$ cat config.mk
export PLATFORM = ihp-sg13g2
export DESIGN_NAME = toy_fetch_buf
export DESIGN_NICKNAME = d
export VERILOG_FILES = /design/src/rtl/toy_fetch_buf.sv
export SDC_FILE = /design/constraint.sdc
export NUM_CORES = 1
export LEC_CHECK = 0
export BUFFER_PORTS_ARGS = -buffer_cell sg13g2_buf_2
export CAP_MARGIN = 20
export CORE_ASPECT_RATIO = 2
export CORE_MARGIN = 20
export CORE_UTILIZATION = 40
export CTS_CLUSTER_DIAMETER = 40
export DETAILED_ROUTE_END_ITERATION = 6
export GPL_TIMING_DRIVEN = 0
export SLEW_MARGIN = 10
export SYNTH_ARGS = -nofsm -noshare
export SYNTH_HDL_FRONTEND = slang
export SYNTH_SLANG_ARGS = --single-unit
$ cat constraint.sdc
create_clock -name clk -period 1.81 [get_ports clk]
set_input_delay 0.362 -clock clk [delete_from_list [all_inputs] [get_ports clk]]
set_output_delay 0.362 -clock clk [all_outputs]
set_load 0.02 [all_outputs]
$ cat src/rtl/toy_fetch_buf.sv
// Decoupled instruction fetch front-end: sequential word requests, in-order responses
// queued in a DEPTH-entry buffer, with branch-lock and redirect-with-flush.
module toy_fetch_buf #(
    parameter int                    ADDR_WIDTH  = 32,
    parameter int                    INST_WIDTH  = 32,
    parameter int                    DEPTH       = 4,
    parameter logic [ADDR_WIDTH-1:0] RESET_PC    = '0,
    parameter bit                    BRANCH_LOCK = 1'b1
) (
    input  logic                  clk,
    input  logic                  rst,
    output logic                  mem_req_vld,
    input  logic                  mem_req_rdy,
    output logic [ADDR_WIDTH-1:0] mem_req_addr,
    input  logic                  mem_rsp_vld,
    input  logic [INST_WIDTH-1:0] mem_rsp_data,
    input  logic                  pc_release_en,
    input  logic                  pc_update_en,
    input  logic [ADDR_WIDTH-1:0] pc_val,
    output logic                  instruction_vld,
    input  logic                  instruction_rdy,
    output logic [INST_WIDTH-1:0] instruction_pld,
    output logic [ADDR_WIDTH-1:0] instruction_pc
);
    localparam int PW = $clog2(DEPTH);
    localparam int CW = PW + 1;
    localparam logic [4:0] OPC_JAL    = 5'b11011;
    localparam logic [4:0] OPC_JALR   = 5'b11001;
    localparam logic [4:0] OPC_BRANCH = 5'b11000;

    logic [ADDR_WIDTH-1:0] r_fetch_pc;
    logic [ADDR_WIDTH-1:0] r_rsp_pc;
    logic [CW-1:0]         r_out_cnt;
    logic [CW-1:0]         r_drop_cnt;
    logic [CW-1:0]         r_count;
    logic [PW-1:0]         r_rd_ptr;
    logic [PW-1:0]         r_wr_ptr;
    logic                  r_lock;
    logic [INST_WIDTH-1:0] r_inst_mem [DEPTH];
    logic [ADDR_WIDTH-1:0] r_pc_mem   [DEPTH];

    logic          w_req_fire;
    logic          w_rsp_live;
    logic          w_drop;
    logic          w_enq;
    logic          w_deq;
    logic          w_is_br;
    logic [CW:0]   w_credit;
    logic [CW-1:0] w_out_nxt;
    logic [CW:0]   w_drop_sum;

    // Credits cover both in-flight requests and buffered entries, so an enqueue never overflows.
    assign w_credit     = {1'b0, r_out_cnt} + {1'b0, r_count};
    assign mem_req_vld  = ~rst & ~r_lock & ~pc_update_en & (w_credit < (CW+1)'(DEPTH));
    assign mem_req_addr = {2'b00, r_fetch_pc[ADDR_WIDTH-1:2]};
    assign w_req_fire   = mem_req_vld & mem_req_rdy;

    assign w_rsp_live = mem_rsp_vld & (r_out_cnt != '0);
    assign w_drop     = w_rsp_live & (r_drop_cnt != '0);
    assign w_enq      = w_rsp_live & ~w_drop;
    assign w_is_br    = BRANCH_LOCK && (mem_rsp_data[6:2] inside {OPC_JAL, OPC_JALR, OPC_BRANCH});
    assign w_deq      = instruction_vld & instruction_rdy;
    assign w_out_nxt  = r_out_cnt + CW'(w_req_fire) - CW'(w_rsp_live);
    assign w_drop_sum = {1'b0, r_drop_cnt} + {1'b0, r_out_cnt} - (CW+1)'(w_rsp_live);

    assign instruction_vld = (r_count != '0);
    assign instruction_pld = r_inst_mem[r_rd_ptr];
    assign instruction_pc  = r_pc_mem[r_rd_ptr];

    always_ff @(posedge clk) begin
        if (rst) begin
            r_fetch_pc <= RESET_PC;
            r_rsp_pc   <= RESET_PC;
            r_out_cnt  <= '0;
            r_drop_cnt <= '0;
            r_count    <= '0;
            r_rd_ptr   <= '0;
            r_wr_ptr   <= '0;
            r_lock     <= 1'b0;
        end else begin
            r_out_cnt <= w_out_nxt;
            if (pc_update_en) begin
                // Everything still in flight belongs to the old path and must be discarded.
                r_fetch_pc <= pc_val;
                r_rsp_pc   <= pc_val;
                r_count    <= '0;
                r_rd_ptr   <= '0;
                r_wr_ptr   <= '0;
                r_drop_cnt <= (w_drop_sum > {1'b0, w_out_nxt}) ? w_out_nxt : w_drop_sum[CW-1:0];
                r_lock     <= 1'b0;
            end else begin
                if (w_req_fire) r_fetch_pc <= r_fetch_pc + ADDR_WIDTH'(4);
                if (w_enq) begin
                    r_rsp_pc <= r_rsp_pc + ADDR_WIDTH'(4);
                    r_wr_ptr <= r_wr_ptr + PW'(1);
                end
                if (w_deq) r_rd_ptr <= r_rd_ptr + PW'(1);
                r_count <= r_count + CW'(w_enq) - CW'(w_deq);
                if (w_drop) r_drop_cnt <= r_drop_cnt - CW'(1);
                if (w_enq & w_is_br)    r_lock <= 1'b1;
                else if (pc_release_en) r_lock <= 1'b0;
            end
        end
    end

    always_ff @(posedge clk) begin
        if (w_enq) begin
            r_inst_mem[r_wr_ptr] <= mem_rsp_data;
            r_pc_mem[r_wr_ptr]   <= r_rsp_pc;
        end
    end

    always_ff @(posedge clk) begin
        if (!rst && mem_rsp_vld) assert (r_out_cnt != '0);
    end

endmodule
-- Yosys cells after proc, flatten, opt, wreduce, memory -nomap -nowiden
Memories as Yosys holds them, arrays and structs flattened. A register that Yosys moved wholly into a read port is not among the register bits.
Cells that the tools add are included.
- memories kept: 2
- flip-flop bits (word level): 78
- RAM bits: 256
- word-level logic and storage cells: 64
- output and inout bits: 98
- bits of input ports: 71
- reductions and logical operators: 9
- mux-type cells: 15
- equal/unequal tests: 3
- add/sub/neg operators: 12
- magnitude comparators: 2
- bitwise operators: 13
- memories (memory ; depth ; bits a word ; read ports ; clocked after Yosys merged registers in ; write ports ; line ; RTL):
    r_inst_mem ; 4 ; 32 ; 1 ; 1 ; 1 ; 39 ; logic [INST_WIDTH-1:0] r_inst_mem [DEPTH];
    r_pc_mem ; 4 ; 32 ; 1 ; 1 ; 1 ; 40 ; logic [ADDR_WIDTH-1:0] r_pc_mem [DEPTH];
- operators with widths (cell ; count):
    $mux W32 ; 4
    $add A32 B3 Y32 const B ; 2
    $eq A5 B5 Y1 const B ; 3
    $reduce_bool A3 Y1 ; 4
    $and A1 B1 Y1 ; 9
    $mux W3 ; 3
    $add A3 B3 Y4 ; 2
    $mux W2 ; 4
    $reduce_bool A2 Y1 ; 4
    $add A3 B1 Y3 ; 2
    $sub A3 B1 Y3 ; 2
    $add A2 B1 Y2 const B ; 2
    $gt A4 B3 Y1 ; 1
    $lt A4 B3 Y1 const B ; 1
    $mux W1 ; 4
    $not A1 Y1 ; 4
    $sub A4 B1 Y4 ; 1
    $sub A3 B1 Y3 const B ; 1
    $reduce_or A2 Y1 ; 1

-- Depth between registers and ports, before layout
Gate-level depths: netlist (run 1).
- depth in word-level cells: 10
- gate-level depth with buffers: 10
- depth with buffers taken out: 7

-- Worst setup path after synthesis (run 1)
No wires, ideal clock.
- path type: register to output
- start: reg with a tool-made name
- end: out instruction_pc[10]
- arrival time: 1119 ps
- path slack: 329 ps
- cell stages (with the launch flop): 4
- required time: 1448 ps
- path buffers: 2
- cells stage by stage: dfrbpq_1 -> buf_1 -> buf_1 -> mux4_1
- RTL lines (element ; line ; RTL):
    end: declaration ; 23 ; output logic [ADDR_WIDTH-1:0] instruction_pc

-- Worst setup path after layout (run 1)
- start: reg r_out_cnt[0]
- end: reg r_rsp_pc[31]
- cells in the longest elaborated chain, start to end: 6
- ends and longest elaborated chain (element ; line ; RTL):
    start: declaration ; 33 ; logic [CW-1:0] r_out_cnt;
    start signal: assignment ; 81 ; r_out_cnt <= w_out_nxt;
    $reduce_bool A3 Y1 (*) ; 58 ; assign w_rsp_live = mem_rsp_vld & (r_out_cnt != '0);
    $and A1 B1 Y1 (*) ; 58 ;
    $and A1 B1 Y1 ; 59 ; assign w_drop = w_rsp_live & (r_drop_cnt != '0);
    $not A1 Y1 ; 60 ; assign w_enq = w_rsp_live & ~w_drop;
    $and A1 B1 Y1 (*) ; 60 ;
    $reduce_bool A2 Y1 (no source line) (*) ; -- ;
    end signal: assignment ; 85 ; r_rsp_pc <= pc_val;
    end signal: assignment ; 94 ; r_rsp_pc <= r_rsp_pc + ADDR_WIDTH'(4);
    end: declaration ; 32 ; logic [ADDR_WIDTH-1:0] r_rsp_pc;
Every way passes the cells marked *; elsewhere a longest branch is shown, timed or not.
A chain may end at the register's enable or synchronous reset.

==> results of run 1 <==
==> critical path: stages (launching register included) <==
cell      delay, ps
dfrbpq_1        170
buf_2           100
or3_1           120
and3_1          130
buf_4           120
buf_8           110
nand4_1         190
buf_2           170
nor4_2          210
a21oi_1         110
nor4_1          140
==> sequential cells by signal (all words and copies together), names as in the netlist, named ones only <==
register,cells
r_drop_cnt,3
r_out_cnt,3
r_pc_mem,128
r_wr_ptr,2
r_fetch_pc,30
r_count,3
r_inst_mem,128
r_lock,1
r_rd_ptr,2
r_rsp_pc,32
==> worst max path at each step <==
stage / startpoint / to / cells past startpoint
6_report: r_out_cnt[0]$_SDFF_PP0_ / r_rsp_pc[31]$_SDFFE_PP0P_ / 10
5_1_grt: r_out_cnt[0]$_SDFF_PP0_ / r_inst_mem[1][27]$_DFFE_PP_ / 12
4_1_cts: r_out_cnt[1]$_SDFF_PP0_ / r_pc_mem[2][16]$_DFFE_PP_ / 11
3_5_place_dp: mem_rsp_vld / r_inst_mem[1][27]$_DFFE_PP_ / 11
3_3_place_gp: register / instruction_pc[23] / 4
2_1_floorplan: register / instruction_pc[10] / 3
==> metrics by stage <==
step / total power, mW / instance area, sq um / hold slack, ps
after detailed placement: 12.6 / 32700 / 279
after CTS: 20.9 / 36400 / 185
after floorplan: 11.9 / 30700 / 262
after global routing: 21.4 / 36600 / 187
final: 20.8 / 36600 / 226
after global placement: 12.6 / 32200 / 275
==> report_power, final <==
| group | internal [mW] | switching (mW) |
|---|---|---|
| clock | 5.76 | 2.54 |
| sequential | 10.6 | 0.176 |
| combinational | 0.860 | 0.855 |
| total | 17.3 | 3.57 |
==> per-layer routing <==
layer / vias to the layer above / global-route usage / part of all wire
Metal3: 306 / 0.113 / 0.38
Metal2: 5110 / 0.231 / 0.56
Metal5: - / 0 / 0
Metal1: 5545 / - / -
Metal4: 0 / 0.0110 / 0.057
==> layout by cell type (no fill, tap or decap), types with 3 or more instances in the layout <==
master and n:
nand3_1 24, o21ai_1 62, nand2b_1 4, mux4_1 64
a21o_1 7, buf_16 69, tiehi 334, inv_1 25
nor4_1 4, and4_1 4, buf_4 42, or2_1 4
and3_1 5, and2_1 16, xnor2_1 29, inv_2 5
a22oi_1 8, nand3b_1 3, nand2_1 64, nor2b_1 5
nor4_2 5, buf_1 65, nor2_1 55, xor2_1 13
nand4_1 13, mux2_1 244, dfrbpq_1 332, a221oi_1 5
buf_2 213, buf_8 25, a21oi_1 55, or3_1 3
nor3_1 18
==> logic make-up (layout without fill, tap and decap cells) <==
kind of cell | Yosys count | after routing | share of synthesized area
multiplexers | 308 | 308 | 0.243
XOR/XNOR | 42 | 42 | 0.0215
flip-flops | 334 | 334 | 0.578
other | 2 | 336 | 0.000513
buffers and inverters | 121 | 445 | 0.0376
AO/OA/AOI/OAI | 138 | 138 | 0.0468
AND/OR/NAND/NOR | 234 | 234 | 0.0730
==> cell type report <==
class / count / share of cell area
Clock buffer: 74 / 0.0887
Inverter: 18 / 0.00268
Tie cell: 336 / 0.0666
Buffer: 100 / 0.0273
Multi-Input combinational cell: 722 / 0.297
Sequential cell: 334 / 0.447
Clock inverter: 13 / 0.00233
Timing Repair Buffer: 240 / 0.0679
==> repair_timing <==
action	4_1_cts	5_1_grt
setup buffers	0	7
resized for setup	102	30
endpoints found under the setup margin	328	227
pin swaps	0	9
==> results.py, run 1 <==
metrics = {
    "worst_hold_path": {
        "worstHoldEndpoint": "r_fetch_pc[7]$_SDFFE_PP0P_",
        "min-delay-start": "rst",
        "min-delay-path-class": "in -> reg",
        "holdPathStages": 2,
    },
    "detailed_routing": {
        "wl_per_cell_microns": 33.5,
        "antenna_left": 0,
        "drc": 0,
        "dr_wl_metal3_mm": 23.3,
        "via_per_inst": 5.97,
        "wl_metal4_mm": 3.53,
        "route.vias.total": 11000,
        "drt_iter0_drc": 648,
        "routedLengthmetal2_mm": 34.7,
        "drt-total-wl_mm": 61.5,
        "drt-pass1-iter-count": 5,
    },
    "timing": {
        "drv_fanout": 0,
        "finalMaxSlewViolations": 0,
        "worstMarginPinSlew_ps": 356,
        "maxSlewHeadroom": 0.858,
        "fin_setup_tns_ps": 0,
        "setup_violations": 0,
        "timing.fmax_mhz": 583,
        "fin_ws_ps": 95.3,
        "fin_worst_skew_ps": 7.82,
        "period_share": 0.947,
        "period_needed_ps": 1710,
        "hold_violations": 0,
    },
    "layout": {
        "final_cells": 1837,
        "multi_input_area_sq_um": 10900,
        "seq_area_sq_um": 16400,
        "syn2layout_area_growth_pct": 29.3,
        "fillCellCount": 3670,
        "drive_gt1_frac": 0.201,
        "layout.nets": 1881,
        "fin_util": 0.527,
        "num_antenna_cells": 0,
    },
    "job": {
        "maxCapViolCount": 0,
    },
    "placement": {
        "dp_hpwl_mm": 48.6,
        "dp_slack_ps": -744,
        "portBuffers": 164,
        "dp.cells": 1746,
        "gp_congestion": 0.537,
    },
    "power": {
        "p_leak_nw": 2320,
        "ir_worst_vdd_mv": 7.41,
        "power.density_nw_per_um2": 569,
    },
    "die": {
        "start_util": 0.407,
        "core-area_sq_um": 69500,
        "rows": 98,
        "pin_count": 169,
        "dieWidth_microns": 228,
        "die_h_microns": 416,
        "nWellTaps": 0,
        "die_area_sq_um": 94900,
    },
    "synth": {
        "yosysMostFrequentCell": "dfrbpq_1",
        "ys_seq_elements": 334,
        "synth_top_cell_by_area": "dfrbpq_1",
        "syn_inst": 1179,
        "synth.cell_area_sq_um": 28300,
        "syn_avg_cell_area_sq_um": 24.0,
        "synth_common_cells": "dfrbpq_1, mux2_1, nand2_1, mux4_1, o21ai_1",
        "synth.area.top_cells": "dfrbpq_1, mux2_1, mux4_1",
        "synth_top_area_share": 0.578,
        "yosysWarnings": 1,
        "synth_cell_types": 35,
        "yosysSeqAreaShare": 0.578,
        "synth_flop_cell": "dfrbpq_1",
    },
    "global_route": {
        "grt_pass1_wl_mm": 89.5,
        "antenna_found_initial": 0,
        "grt_max_degree": 9,
        "overflow": 0,
        "grt_pass1_vias": 11500,
        "grt_usage": 0.0853,
    },
    "clock_tree": {
        "htree_levels": 3,
        "cts_root_buffer": "buf_16",
        "cts.path.max_buffers": 3,
        "ctsHoldBuffers": 0,
        "cts_tree": "built",
        "clk_latency_ps": 290,
        "clkTransAtPathRegs_ps": 30,
        "cts_sinks": 334,
        "numCtsBuffers": 58,
    },
    "critical_path": {
        "critPathRequiredTime_ps": 1950,
        "worstSetupPathType": "reg -> reg",
        "worstPathMaxFanout": 8,
        "arrival_ps": 1860,
        "r2r-start": "r_out_cnt[0]$_SDFF_PP0_",
        "reg2regPathDepth": 10,
        "rr_endpoint": "r_rsp_pc[31]$_SDFFE_PP0P_",
        "r2r_slack_ps": 100,
        "critPathLaunchType": "register",
        "end_kind": "register",
    },
    "run_status": {
        "status": "complete, no violations",
    },
}
(Power assumes the default switching activity.)
==> inputs of run 2 (changes only) <==
--- a/config.mk
+++ b/config.mk
@@ -5,6 +5,7 @@
 export SDC_FILE = /design/constraint.sdc
 export NUM_CORES = 1
 export LEC_CHECK = 0
+export ABC_AREA = 1
 export BUFFER_PORTS_ARGS = -buffer_cell sg13g2_buf_2
 export CAP_MARGIN = 20
 export CORE_ASPECT_RATIO = 2
==> constraint.sdc (replaced) <==
create_clock -name clk -period 1.81 [get_ports clk]
set_input_delay 0 -clock clk [delete_from_list [all_inputs] [get_ports clk]]
set_output_delay 0 -clock clk [all_outputs]
set_load 0.02 [all_outputs]
==> results.py, run 2 <==
metrics = {
    "die": {
        "die_h_microns": 420,
        "start_util": 0.407,
        "dieWidth_microns": 230,
        "die_area_sq_um": 96700,
        "core-area_sq_um": 71000,
        "rows": 99,
        "nWellTaps": 0,
        "pin_count": 169,
    },
    "worst_hold_path": {
        "min-delay-path-class": "in -> reg",
    },
    "global_route": {
        "grt_pass1_wl_mm": 114,
        "grt_usage": 0.104,
        "overflow": 0,
        "grt_max_degree": 9,
        "antenna_found_initial": 0,
        "grt_pass1_vias": 15700,
    },
    "detailed_routing": {
        "route.vias.total": 16000,
        "drt_iter0_drc": 1191,
        "drt-total-wl_mm": 77.6,
        "via_per_inst": 5.83,
        "antenna_left": 0,
        "drt-pass1-iter-count": 5,
        "drc": 0,
        "wl_per_cell_microns": 28.3,
    },
    "synth": {
        "syn_inst": 1858,
        "yosysSeqAreaShare": 0.566,
        "synth_simple_gate_area_frac": 0.168,
        "ys_seq_elements": 334,
        "synth.cell_area_sq_um": 28900,
        "yosys.area_share.xor_xnor": 0.0100,
        "synth_flop_cell": "dfrbpq_1",
        "synth.area.top_cells": "dfrbpq_1, nand2_1, o21ai_1",
        "synth_top_cell_by_area": "dfrbpq_1",
        "synth_top_area_share": 0.566,
        "yosysWarnings": 1,
        "synth_common_cells": "nand2_1, dfrbpq_1, o21ai_1, a21oi_1, inv_1",
        "yosysMostFrequentCell": "nand2_1",
        "synth_mux_area_frac": 0,
        "synth_comb_area_leader": "compound AO/OA/AOI/OAI gates",
        "synth-compound-area-share": 0.196,
        "syn_avg_cell_area_sq_um": 15.6,
        "synth_cell_types": 28,
    },
    "timing": {
        "fin_worst_skew_ps": 6.03,
        "maxSlewHeadroom": 0.799,
        "finalMaxSlewViolations": 0,
        "rsz0062_at_grt": "yes",
        "worstMarginPinSlew_ps": 503,
        "hold_violations": 0,
        "timing.fmax_mhz": 397,
        "period_needed_ps": 2520,
        "drv_fanout": 0,
        "period_share": 1.39,
        "setup_violations": 28,
        "fin_ws_ps": -709,
    },
    "power": {
        "finalPower_mw": 25.0,
        "seqPwrFrac": 0.488,
        "ir_worst_vdd_mv": 12.4,
        "combPwrFrac": 0.180,
        "switchingPower_mw": 5.71,
        "clockPowerShare": 0.332,
        "p_leak_nw": 2190,
        "power.density_nw_per_um2": 623,
        "switching_share": 0.228,
        "p_int_mw": 19.3,
    },
    "critical_path": {
        "end_kind": "register",
        "arrival_ps": 2660,
        "critPathLaunchType": "register",
        "worstPathMaxFanout": 4,
        "worstSetupPathType": "reg -> reg",
        "critPathRequiredTime_ps": 1950,
    },
    "clock_tree": {
        "cts.path.max_buffers": 3,
        "numCtsBuffers": 60,
        "clkTransAtPathRegs_ps": 20,
        "cts_root_buffer": "buf_16",
        "clk_latency_ps": 290,
        "cts_sinks": 334,
        "cts_tree": "built",
        "htree_levels": 3,
    },
    "layout": {
        "reg_top3": "r_inst_mem: 128 flops, r_pc_mem: 128 flops, r_rsp_pc: 32 flops",
        "syn2layout_area_growth_pct": 39.0,
        "final_common_cell": "nand2_1",
        "drive_gt1_frac": 0.177,
        "final_area_sq_um": 40200,
        "layout_common_cells": "nand2_1, tiehi, dfrbpq_1",
        "num_antenna_cells": 0,
        "fin_util": 0.566,
        "final_cells": 2738,
        "layout.nets": 2779,
    },
    "placement": {
        "place_area_sq_um": 33700,
        "dp_slack_ps": -1250,
        "dp.cells": 2479,
        "dp_hpwl_mm": 58.5,
        "portBuffers": 165,
        "gp_congestion": 0.518,
    },
    "run_status": {
        "failed_checks": "setup timing",
        "status": "finished with violations",
    },
    "job": {
        "maxCapViolCount": 0,
    },
}
-- run 2: cell count changes in the layout (fill, tap and decap cells not counted), moves of 21 or more --
cell,change
buf_1,+133
a21oi_1,+173
buf_2,+31
o21ai_1,+225
mux4_1,-64
nand3_1,+36
a22oi_1,+77
mux2_1,-244
nand2_1,+391
dlygate4sd3_1,+68
inv_1,+101
nand2_2,+21
nor2_1,-31
-- run 2: area by class of cell --
class / instances / area, sq um
Fill cell: 3848 / 30800
Sequential cell: 334 / 16400
Multi-Input combinational cell: 1254 / 11000
Timing Repair Buffer: 456 / 5070
Clock buffer: 72 / 3200
Tie cell: 336 / 2440
Buffer: 128 / 1140
Inverter: 138 / 804
Clock inverter: 20 / 147
-- run 2: logic make-up (layout without fill, tap and decap cells) --
logic type | after synthesis | after routing
AOI/OAI and AO/OA | 606 | 606
xor gates and xnor gates | 20 | 20
buffers and inverters | 268 | 814
and+or+nand+nor | 628 | 628
other | 2 | 336
DFF | 334 | 334
-- run 2: what timing repair did --
item / 4_1_cts / 5_1_grt
hold buffers: 68 / 0
setup buffers: 108 / 43
gates resized for setup: 87 / 235
endpoints found under the setup margin: 320 / 319
hold endpoints to repair: 194 / 0
pin swaps: 37 / 50
-- run 2: critical path, stage by stage (launching register included) --
cell	delay, ps
dfrbpq_2	200
nand2_2	60
nor3_2	120
nand4_1	170
nor3_2	130
nand4_1	160
buf_2	130
nor3_2	100
nand4_1	140
buf_4	120
nor3_2	90
nand3_1	140
nor3_2	170
nand3_1	160
nor2_2	110
buf_1	100
nand2_2	50
nand2b_1	50
nand3_1	80
a21oi_1	90
-- run 2: power groups by stage --
stage          sequential [mW]  combinational, mW  clock (mW)
2_1_floorplan             12.2               2.35           0
5_1_grt                   12.3               5.00        8.63
6_report                  12.2               4.51        8.30
4_1_cts                   12.2               4.16        8.34
3_5_place_dp              12.3               3.91           0
3_3_place_gp              12.2               3.70           0
-- run 2: metal layers --
layer	up-vias	routed length (microns)	GRT usage	share of wire
Metal1	7924	-	-	-
Metal2	7380	42800	0.281	0.55
Metal3	650	28700	0.138	0.37
Metal4	8	5980	0.0120	0.077
Metal5	-	69	0	0.00089
-- run 2: metrics by stage --
step | setup TNS (ps) | hold WS [ps]
after detailed placement | -127430 | 196
final | -10760 | 108
after CTS | -12310 | 37.9
after global routing | -16980 | 78.2
after floorplan | -4730 | 106
after global placement | -72200 | 193
-- run 2: final timing paths --
check | startpoint | endpoint | slack (ps) | cells after the start
setup / recovery | r_fetch_pc[2]$_SDFFE_PP0P_ | r_fetch_pc[29]$_SDFFE_PP0P_ | -710 | 19
hold / removal | instruction_rdy | r_rd_ptr[0]$_SDFFE_PP0P_ | 110 | 5
setup reg to reg | r_fetch_pc[2]$_SDFFE_PP0P_ | r_fetch_pc[29]$_SDFFE_PP0P_ | -710 | 19
hold reg to reg | r_inst_mem[2][15]$_DFFE_PP_ | r_inst_mem[2][15]$_DFFE_PP_ | 290 | 2
==> inputs of run 3 (changes only) <==
--- a/config.mk
+++ b/config.mk
@@ -6,7 +6,7 @@
 export NUM_CORES = 1
 export LEC_CHECK = 0
 export ABC_AREA = 1
-export BUFFER_PORTS_ARGS = -buffer_cell sg13g2_buf_2
+export BUFFER_PORTS_ARGS = -buffer_cell sg13g2_buf_4
 export CAP_MARGIN = 20
 export CORE_ASPECT_RATIO = 2
 export CORE_MARGIN = 20
==> results.py, run 3 (synthesis gave the netlist of run 2 again) <==
metrics = {
    "run_status": {
        "status": "finished with violations",
        "failed_checks": "setup timing",
    },
    "detailed_routing": {
        "wl_per_cell_microns": 28.2,
        "wl_metal4_mm": 4.88,
        "via_per_inst": 5.80,
        "drt-pass1-iter-count": 5,
        "route.vias.total": 15900,
        "antenna_left": 0,
        "routedLengthmetal2_mm": 43.5,
        "drc": 0,
        "drt-total-wl_mm": 77.5,
        "drt_iter0_drc": 908,
        "dr_wl_metal3_mm": 29.2,
    },
    "timing": {
        "finalMaxSlewViolations": 0,
        "fin_worst_skew_ps": 7.15,
        "period_share": 1.41,
        "maxSlewHeadroom": 0.771,
        "hold_violations": 0,
        "timing.fmax_mhz": 391,
        "worstMarginPinSlew_ps": 574,
        "fin_setup_tns_ps": -10440,
        "drv_fanout": 0,
        "setup_violations": 27,
        "fin_ws_ps": -747,
        "period_needed_ps": 2560,
        "rsz0062_at_grt": "yes",
    },
    "critical_path": {
        "path_buf_inv": 28,
        "critPathLaunchType": "register",
        "rr_endpoint": "r_fetch_pc[6]$_SDFFE_PP0P_",
        "r2r-start": "r_fetch_pc[4]$_SDFFE_PP0P_",
        "reg2regPathDepth": 31,
        "slowest_stage": "dfrbpq_2",
        "end_kind": "register",
        "r2r_slack_ps": -750,
        "cp_top_family": "buffers and inverters",
        "worstSetupPathType": "reg -> reg",
        "crit_top_cell": "buf_1",
        "arrival_ps": 2710,
        "cpPeakStageDelay_ps": 210,
        "worstPathMaxFanout": 4,
        "critPathRequiredTime_ps": 1960,
    },
    "layout": {
        "final_area_sq_um": 40900,
        "layout.nets": 2789,
        "final_common_cell": "nand2_1",
        "num_antenna_cells": 0,
        "reg_top3": "r_inst_mem: 128 flops, r_pc_mem: 128 flops, r_rsp_pc: 32 flops",
        "syn2layout_area_growth_pct": 41.5,
        "fin_util": 0.576,
        "drive_gt1_frac": 0.169,
        "layout_common_cells": "nand2_1, tiehi, dfrbpq_1",
    },
    "placement": {
        "place_area_sq_um": 34600,
        "dp_slack_ps": -1260,
        "gp_congestion": 0.515,
        "portBuffers": 165,
        "dp_hpwl_mm": 58.6,
    },
    "global_route": {
        "grt_usage": 0.104,
        "grt_pass1_wl_mm": 115,
        "antenna_found_initial": 0,
        "grt_max_degree": 9,
        "overflow": 0,
        "grt_pass1_vias": 15800,
    },
    "worst_hold_path": {
        "min-delay-path-class": "in -> reg",
        "holdPathStages": 5,
        "min-delay-start": "mem_rsp_vld",
        "worstHoldEndpoint": "r_drop_cnt[2]$_SDFFE_PP0P_",
    },
    "clock_tree": {
        "cts_tree": "built",
        "clk_latency_ps": 290,
        "numCtsBuffers": 59,
        "clkTransAtPathRegs_ps": 20,
        "cts_root_buffer": "buf_16",
        "cts.path.max_buffers": 3,
        "cts_sinks": 334,
        "htree_levels": 3,
    },
    "die": {
        "core-area_sq_um": 71000,
        "rows": 99,
        "dieWidth_microns": 230,
        "nWellTaps": 0,
        "die_h_microns": 420,
        "pin_count": 169,
        "start_util": 0.407,
        "die_area_sq_um": 96700,
    },
    "job": {
        "maxCapViolCount": 0,
    },
    "power": {
        "power.density_nw_per_um2": 621,
        "p_leak_nw": 2150,
        "finalPower_mw": 25.4,
        "ir_worst_vdd_mv": 14.0,
    },
}
[run 3: cell types whose count changed in the layout (fill, tap and decap cells not counted), sizes merged]
cell         previous run  this run
buf                   588       603
dlygate4sd3            68        66
inv                   158       154
[run 3: worst max-delay path by stage]
| stage | slack [ps] | cells after the start | end | from |
|---|---|---|---|---|
| after floorplan | -440 | 16 | r_rsp_pc[31]$_SDFFE_PP0P_ | r_rsp_pc[4]$_SDFFE_PP0P_ |
| after global placement | -1220 | 16 | r_rsp_pc[31]$_SDFFE_PP0P_ | r_rsp_pc[4]$_SDFFE_PP0P_ |
| after detailed placement | -1260 | 16 | r_rsp_pc[31]$_SDFFE_PP0P_ | r_rsp_pc[4]$_SDFFE_PP0P_ |
| after CTS | -750 | 18 | r_rsp_pc[30]$_SDFFE_PP0P_ | r_rsp_pc[3]$_SDFFE_PP0P_ |
| after global routing | -900 | 19 | r_fetch_pc[30]$_SDFFE_PP0P_ | r_fetch_pc[4]$_SDFFE_PP0P_ |
| final | -750 | 31 | r_fetch_pc[6]$_SDFFE_PP0P_ | r_fetch_pc[4]$_SDFFE_PP0P_ |
[run 3: repair_timing]
item                                   in CTS  in global routing
setup endpoints to repair                 323                317
setup buffers                             163                 32
hold buffers                               66                  0
pin swaps                                  51                 59
resized for setup                         109                165
endpoints found under the hold margin     194                  0
[run 3: metal layers]
metal | global-route usage | vias to the layer above | part of all wire
Metal3 | 0.138 | 606 | 0.38
Metal1 | - | 7939 | -
Metal5 | 0 | - | 0.000052
Metal4 | 0.00930 | 4 | 0.063
Metal2 | 0.284 | 7395 | 0.56
[run 3: power breakdown]
| group | total [mW] | switching [mW] | internal [mW] |
|---|---|---|---|
| combinational | 4.86 | 2.74 | 2.13 |
| sequential | 12.2 | 0.441 | 11.8 |
| clock | 8.32 | 2.55 | 5.77 |
| total | 25.4 | 5.73 | 19.7 |
[run 3: through the flow]
stage	hold WS, ps	cells
5_1_grt	42.2	2747
6_report	77.4	2747
3_5_place_dp	195	2479
3_3_place_gp	192	2357
2_1_floorplan	106	2192
4_1_cts	24.8	2767
[run 3: layout make-up]
class | instances | area, sq um
repair buffers | 467 | 5910
plain buffers | 128 | 1000
clock buffers | 74 | 3250
tie cells | 336 | 2440
clock inverters | 16 | 103
inverters | 138 | 797
multi-input cells | 1254 | 11000
fillers | 3843 | 30100
flip-flops and latches | 334 | 16400
[run 3: worst register-to-register path: cells and delay by family (launching register included)]
family	cells	stage delay, ps
flip-flops	1	210
AND/OR/NAND/NOR	1	100
AO/OA/AOI/OAI	1	100
buffers and inverters	28	1950
XOR/XNOR	1	60
